### src/rtl/multi_cycle_cpu.sv
// Multi-cycle MIPS-subset core sharing one ALU and one req/ready memory port across FSM states.
// Optional PERF_CNT_EN adds free-running cycle and retired-instruction counters.
module multi_cycle_cpu #(
  parameter int unsigned       ADDR_W   = 32,
  parameter int unsigned       REG_NUM  = 32,
  parameter logic [ADDR_W-1:0] RESET_PC = '0
) (
  input  logic              clk,
  input  logic              rst,
  output logic              mem_req,
  output logic              mem_we,
  output logic [ADDR_W-1:0] mem_addr,
  output logic [31:0]       mem_wdata,
  input  logic [31:0]       mem_rdata,
  input  logic              mem_ready,
  output logic [ADDR_W-1:0] pc_out,
  output logic              retire,
  output logic              illegal
`ifdef PERF_CNT_EN
  ,
  output logic [31:0]       cyc_cnt,
  output logic [31:0]       ret_cnt
`endif
);

  // state  | meaning
  // FETCH  | read instruction at PC, PC += 4
  // DECODE | read rs/rt into A/B, form branch target
  // EXEC   | ALU op / address calc; beq and j retire here
  // MEM    | lw read or sw write; sw retires here
  // WB     | register write-back, retire
  // TRAP   | unsupported instruction; idle until reset
  typedef enum logic [2:0] {S_FETCH, S_DECODE, S_EXEC, S_MEM, S_WB, S_TRAP} state_t;
  typedef enum logic [1:0] {ALU_ADD, ALU_SUB, ALU_OR, ALU_SLL} alu_op_t;

  localparam int RI_W = $clog2(REG_NUM);
  localparam int NREG = REG_NUM;

  state_t            state, state_nxt;
  alu_op_t           alu_op;
  logic [ADDR_W-1:0] pc, target, maddr;
  logic [31:0]       ir, a, b, mdr, alu_out;
  logic [31:0]       rf [NREG];
  logic [31:0]       alu_a, alu_b, alu_y, sext_imm, pc32, jt32, rs_val, rt_val, wr_data;
  logic [5:0]        op, funct;
  logic [RI_W-1:0]   rs_i, rt_i, rd_i, wr_idx;
  logic is_r, is_add, is_sub, is_sll, is_or, is_addi, is_ori, is_lw, is_sw, is_beq, is_j, legal;

  assign op       = ir[31:26];
  assign funct    = ir[5:0];
  assign rs_i     = ir[20+RI_W:21];
  assign rt_i     = ir[15+RI_W:16];
  assign rd_i     = ir[10+RI_W:11];
  assign sext_imm = {{16{ir[15]}}, ir[15:0]};
  assign pc32     = 32'(pc);
  assign jt32     = {pc32[31:28], ir[25:0], 2'b00};

  assign is_r    = (op == 6'h00);
  assign is_add  = is_r && (funct == 6'h20);
  assign is_sub  = is_r && (funct == 6'h22);
  assign is_sll  = is_r && (funct == 6'h00);
  assign is_or   = is_r && (funct == 6'h25);
  assign is_addi = (op == 6'h08);
  assign is_ori  = (op == 6'h0D);
  assign is_lw   = (op == 6'h23);
  assign is_sw   = (op == 6'h2B);
  assign is_beq  = (op == 6'h04);
  assign is_j    = (op == 6'h02);
  assign legal   = is_add | is_sub | is_sll | is_or | is_addi | is_ori |
                   is_lw | is_sw | is_beq | is_j;

  assign rs_val  = (rs_i == '0) ? '0 : rf[rs_i];
  assign rt_val  = (rt_i == '0) ? '0 : rf[rt_i];
  assign wr_idx  = is_r ? rd_i : rt_i;
  assign wr_data = is_lw ? mdr : alu_out;

  // Shared ALU: PC+4 in FETCH, branch target in DECODE, instruction op in EXEC.
  always_comb begin
    alu_a  = pc32;
    alu_b  = 32'd4;
    alu_op = ALU_ADD;
    case (state)
      S_DECODE: alu_b = {sext_imm[29:0], 2'b00};
      S_EXEC: begin
        alu_a = a;
        alu_b = sext_imm;
        if (is_r) begin
          alu_b = b;
          if (is_sub) alu_op = ALU_SUB;
          else if (is_or) alu_op = ALU_OR;
          else if (is_sll) begin
            alu_op = ALU_SLL;
            alu_a  = b;
            alu_b  = {27'd0, ir[10:6]};
          end
        end else if (is_ori) begin
          alu_op = ALU_OR;
          alu_b  = {16'd0, ir[15:0]};
        end
      end
      default: ;
    endcase
  end

  always_comb begin
    case (alu_op)
      ALU_SUB: alu_y = alu_a - alu_b;
      ALU_OR:  alu_y = alu_a | alu_b;
      ALU_SLL: alu_y = alu_a << alu_b[4:0];
      default: alu_y = alu_a + alu_b;
    endcase
  end

  always_ff @(posedge clk) begin
    if (rst) state <= S_FETCH;
    else     state <= state_nxt;
  end

  always_comb begin
    state_nxt = state;
    case (state)
      S_FETCH:  if (mem_ready) state_nxt = S_DECODE;
      S_DECODE: state_nxt = legal ? S_EXEC : S_TRAP;
      S_EXEC: begin
        if (is_lw || is_sw)       state_nxt = S_MEM;
        else if (is_beq || is_j)  state_nxt = S_FETCH;
        else                      state_nxt = S_WB;
      end
      S_MEM:    if (mem_ready) state_nxt = is_sw ? S_FETCH : S_WB;
      S_WB:     state_nxt = S_FETCH;
      default:  state_nxt = S_TRAP;
    endcase
  end

  // Outputs are gated by rst so a pending access is dropped while reset is held.
  always_comb begin
    mem_req   = 1'b0;
    mem_we    = 1'b0;
    mem_addr  = '0;
    mem_wdata = '0;
    retire    = 1'b0;
    if (!rst) begin
      case (state)
        S_FETCH: begin
          mem_req  = 1'b1;
          mem_addr = {pc[ADDR_W-1:2], 2'b00};
        end
        S_EXEC: retire = is_beq | is_j;
        S_MEM: begin
          mem_req  = 1'b1;
          mem_addr = maddr;
          mem_we   = is_sw;
          if (is_sw) begin
            mem_wdata = b;
            retire    = mem_ready;
          end
        end
        S_WB:    retire = 1'b1;
        default: ;
      endcase
    end
  end

  assign illegal = (state == S_TRAP);
  assign pc_out  = pc;

  always_ff @(posedge clk) begin
    if (rst) begin
      pc      <= RESET_PC;
      ir      <= '0;
      a       <= '0;
      b       <= '0;
      mdr     <= '0;
      alu_out <= '0;
      target  <= '0;
      maddr   <= '0;
      for (int i = 0; i < NREG; i++) rf[i] <= '0;
    end else begin
      case (state)
        S_FETCH: if (mem_ready) begin
          ir <= mem_rdata;
          pc <= alu_y[ADDR_W-1:0];
        end
        S_DECODE: begin
          a      <= rs_val;
          b      <= rt_val;
          target <= alu_y[ADDR_W-1:0];
        end
        S_EXEC: begin
          alu_out <= alu_y;
          maddr   <= {alu_y[ADDR_W-1:2], 2'b00};
          if (is_beq && (a == b)) pc <= target;
          if (is_j)               pc <= jt32[ADDR_W-1:0];
        end
        S_MEM: if (mem_ready && !is_sw) mdr <= mem_rdata;
        S_WB:  if (wr_idx != '0) rf[wr_idx] <= wr_data;
        default: ;
      endcase
    end
  end

`ifdef PERF_CNT_EN
  always_ff @(posedge clk) begin
    if (rst) begin
      cyc_cnt <= '0;
      ret_cnt <= '0;
    end else begin
      cyc_cnt <= cyc_cnt + 32'd1;
      if (retire) ret_cnt <= ret_cnt + 32'd1;
    end
  end
`endif

endmodule

### config.mk
export PLATFORM = ihp-sg13g2
export DESIGN_NAME = multi_cycle_cpu
export DESIGN_NICKNAME = d
export VERILOG_FILES = /design/src/rtl/multi_cycle_cpu.sv
export SDC_FILE = /design/constraint.sdc
export NUM_CORES = 2
export LEC_CHECK = 0
export ABC_AREA = 1
export BUFFER_PORTS_ARGS = -buffer_cell sg13g2_buf_2
export CELL_PAD_IN_SITES_DETAIL_PLACEMENT = 2
export CELL_PAD_IN_SITES_GLOBAL_PLACEMENT = 2
export CORE_ASPECT_RATIO = 1.4
export CORE_MARGIN = 35
export CORE_UTILIZATION = 41
export CTS_BUF_LIST = sg13g2_buf_2
export DETAILED_ROUTE_END_ITERATION = 6
export PLACE_DENSITY_LB_ADDON = 0.1
export SYNTH_ARGS = -nofsm -noshare
export SYNTH_HDL_FRONTEND = slang
export SYNTH_SLANG_ARGS = --single-unit
export TNS_END_PERCENT = 10
### constraint.sdc
create_clock -name clk -period 4.2 [get_ports clk]
set_clock_uncertainty 0.1 [all_clocks]
set_input_delay 0.42 -clock clk [delete_from_list [all_inputs] [get_ports clk]]
set_output_delay 0.42 -clock clk [all_outputs]
set_load 0.01 [all_outputs]
==> run summary <==
Endpoints failing hold: 0
WL Metal2: 271 mm
Actual slew at the worst max-slew pin: 1000 ps
Quantity of I/O buffers inserted on ports: 132
Number of synthesized register bits: 1229
Parity-gate share of the synthesized area counting xor and xnor cells: 0.737%
Endpoint kind of the worst setup timing path: register
Die boundary height: 741 µm
Arrival time of data at the critical path endpoint: 5700 ps
# clock sinks: 1229
Final standard cell area without fillers: 153000 µm²
Post-route core utilization: 48.1%
Worst IR Drop VDD: 22500 µV
Count of different cell masters after synthesis: 39
Max stage delay cell, worst path: dfrbpq_2
Total Metal3 wirelength after detailed routing: 217 mm
Wire length of the first global-routing pass: 752 mm
Number of rows created at floorplan: 176
Drt initial violations: 7440
Post-synthesis cell area: 132000 µm²
CTS buffer count: 383
Via count normalized by instance count: 6.71
Net count reported at finish: 12300
Layout Area Growth over Synthesis: 16.1%
Average wire per standard cell: 43.7 µm
Core box area: 319000 µm²
Count of mapped cells out of synthesis: 9854
Tapcell Cnt: 0
CTS tree: built
Cell class contributing the biggest share of worst-path delay: buffers and inverters
Final weighted congestion in routability-driven placement: 0.568
Pins over their fanout limit: 1
Class of the tightest hold or removal check: reg -> reg
Overflow left after global routing: 0
Violated checks: max-fanout violations, negative setup slack
Critical Setup Path Class: reg -> reg
Overall track demand over capacity in global routing: 16.6%
DRT antenna net count: 0
Share of the yosys chip area belonging to registers: 45.6%
Area fraction in compound gates after synthesis: 25.8%
Die ar.: 407000 µm²
Buffer levels on the longest clock path: 4
Cell repeated most along the worst path: buf_1
Horizontal die dimension: 549 µm
Worst hold-check slack: 206 ps
Setup ws final: -788 ps
Leak Pwr: 10.5 µW
Max-capacitance violation count: 0
I/O pin count: 135
Area of placed instances: 146000 µm²
Post-detailed-routing wire length: 547 mm
Worst Path Buf+Inv: 38
Required time worst endpoint: 4920 ps
Final setup violation count: 39
Startpoint types: register
Count of TritonRoute iterations in the first routing pass: 5
Metal4 Wirelength: 57.6 mm
Largest family of logic cells by synthesized area: compound AO/OA/AOI/OAI gates
Final critical path time including I/O delays and setup: 4990 ps
Power density over the cells: 244 nW/µm²
Overall power: 37400 µW
Critical-path maximum fanout: 6
Root buffer cell: buf_2
H-Tree Depth: 6
Setup total negative slack: -19430 ps
Ranking of synthesized cells by area: dfrbpq_1, o21ai_1, nand2_1
Most used cells in the layout excluding fill and tap cells: o21ai_1, nand2_1, buf_1, inv_1, tiehi
Residual DRC count: 0
Maximum number of pins on one net before global-route repair: 17
Half-perimeter wire length after detailed placement: 420 mm
Vias in the first global route: 81900
Yosys synthesis warning count: 1
Area fraction of the dominant cell type after synthesis: 45.6%
Run status: finished, violations left
Maximum cell stage delay along the critical path: 230 ps
Largest area contributor in the netlist: dfrbpq_1
Fraction of the cycle the final worst path needs: 119%
Total number of vias: 83900
Synthesized-area fraction occupied by and/or/nand/nor cells: 16.3%
Fraction of final layout cells sized beyond drive strength 1: 7.22%
Timing-limited maximum frequency: 200 MHz
Most common library cell in the layout ignoring fill and taps: o21ai_1
Max-slew violation count: 0
Multiplexer area fraction after synthesis: 0.165%
Max-Slew Margin vs Limit: 60.0%
Number of antenna violations at the first check in global routing: 3
Clock-pin slew reported for the worst setup and hold paths after clock tree synthesis: 90 ps
Synthesized area per cell: 13.4 µm²
Clock latency of the later-clocked register in the worst-skew pair: 1000 ps
Initial Util: 41.4%
RSZ-0062 raised after global routing: true
Most used flip-flop cell after synthesis: dfrbpq_1
final cells by class:
type	count	area (µm²)
Antenna cell	1	5.44
Clock buffer	401	3640
Clock inverter	179	1060
Fill cell	22100	165000
Inverter	1296	7110
Multi-Input combinational cell	6311	57100
Sequential cell	1229	60200
Tie cell	1231	8930
Timing Repair Buffer	1858	15100
registers in the layout (all words and copies together) (netlist names), 32 cells and up, named ones only:
signal,flops
a,32
alu_out,32
b,32
ir,32
mdr,32
pc_out,32
rf,992
target,32
layer usage:
layer   vias up  share of wire, %  GRT usage [%]
Metal1    37600                 -              -
Metal2    41500                49           41.3
Metal5        -              0.28         0.0831
Metal4      115                11           3.24
Metal3     4711                40           23.6
stage by stage:
stage / setup WS (ps) / instances
finish: -788 / 12500
global route: -844 / 12500
CTS: -145 / 12500
detailed placement: -403 / 11700
global placement: -189 / 11700
floorplan: 505 / 11100
repair_timing:
action | 4_1_cts | 5_1_grt
resized for setup | 55 | 67
endpoints found under the setup margin | 33 | 79
setup buffers | 132 | 89
hold buffers | 67 | 8
pin swaps | 21 | 43
endpoints found under the hold margin | 102 | 10
logic make-up after synthesis:
family / count (synthesis)
other: 2
xor gates and xnor gates: 67
AOI/OAI and AO/OA: 3490
and+or+nand+nor: 2742
DFF: 1229
muxes: 12
buffers and inverters: 2312
tightest hold or removal path, delay by kind of cell (launching register included):
kind | cells | cell delay, ps
buf+inv | 1 | 40
compound gates | 1 | 50
flops | 1 | 180
worst paths after layout:
| path | depth (start not counted) | slack, ps | start | endpoint |
|---|---|---|---|---|
| worst min-delay path | 2 | 210 | mdr[15] | mdr[15] |
| worst max-delay path | 52 | -790 | ir[31] | target[3] |
| worst max register to register | 52 | -790 | ir[31] | target[3] |
| worst min register to register | 2 | 210 | mdr[15] | mdr[15] |
Yosys cell counts, types with 51 or more instances:
cell,instances
nor3_1,111
nor2_1,412
inv_1,1286
dfrbpq_1,1229
buf_1,964
nand2b_1,74
nand2_1,1589
nor2b_1,51
a21oi_1,1123
o21ai_1,1803
a221oi_1,373
xnor2_1,51
a22oi_1,159
nand3_1,370
power breakdown:
| group | internal [µW] | switching, µW |
|---|---|---|
| clock | 2030 | 3590 |
| combinational | 4210 | 10600 |
| sequential | 16500 | 492 |
Power figures use the tool's default switching activity.
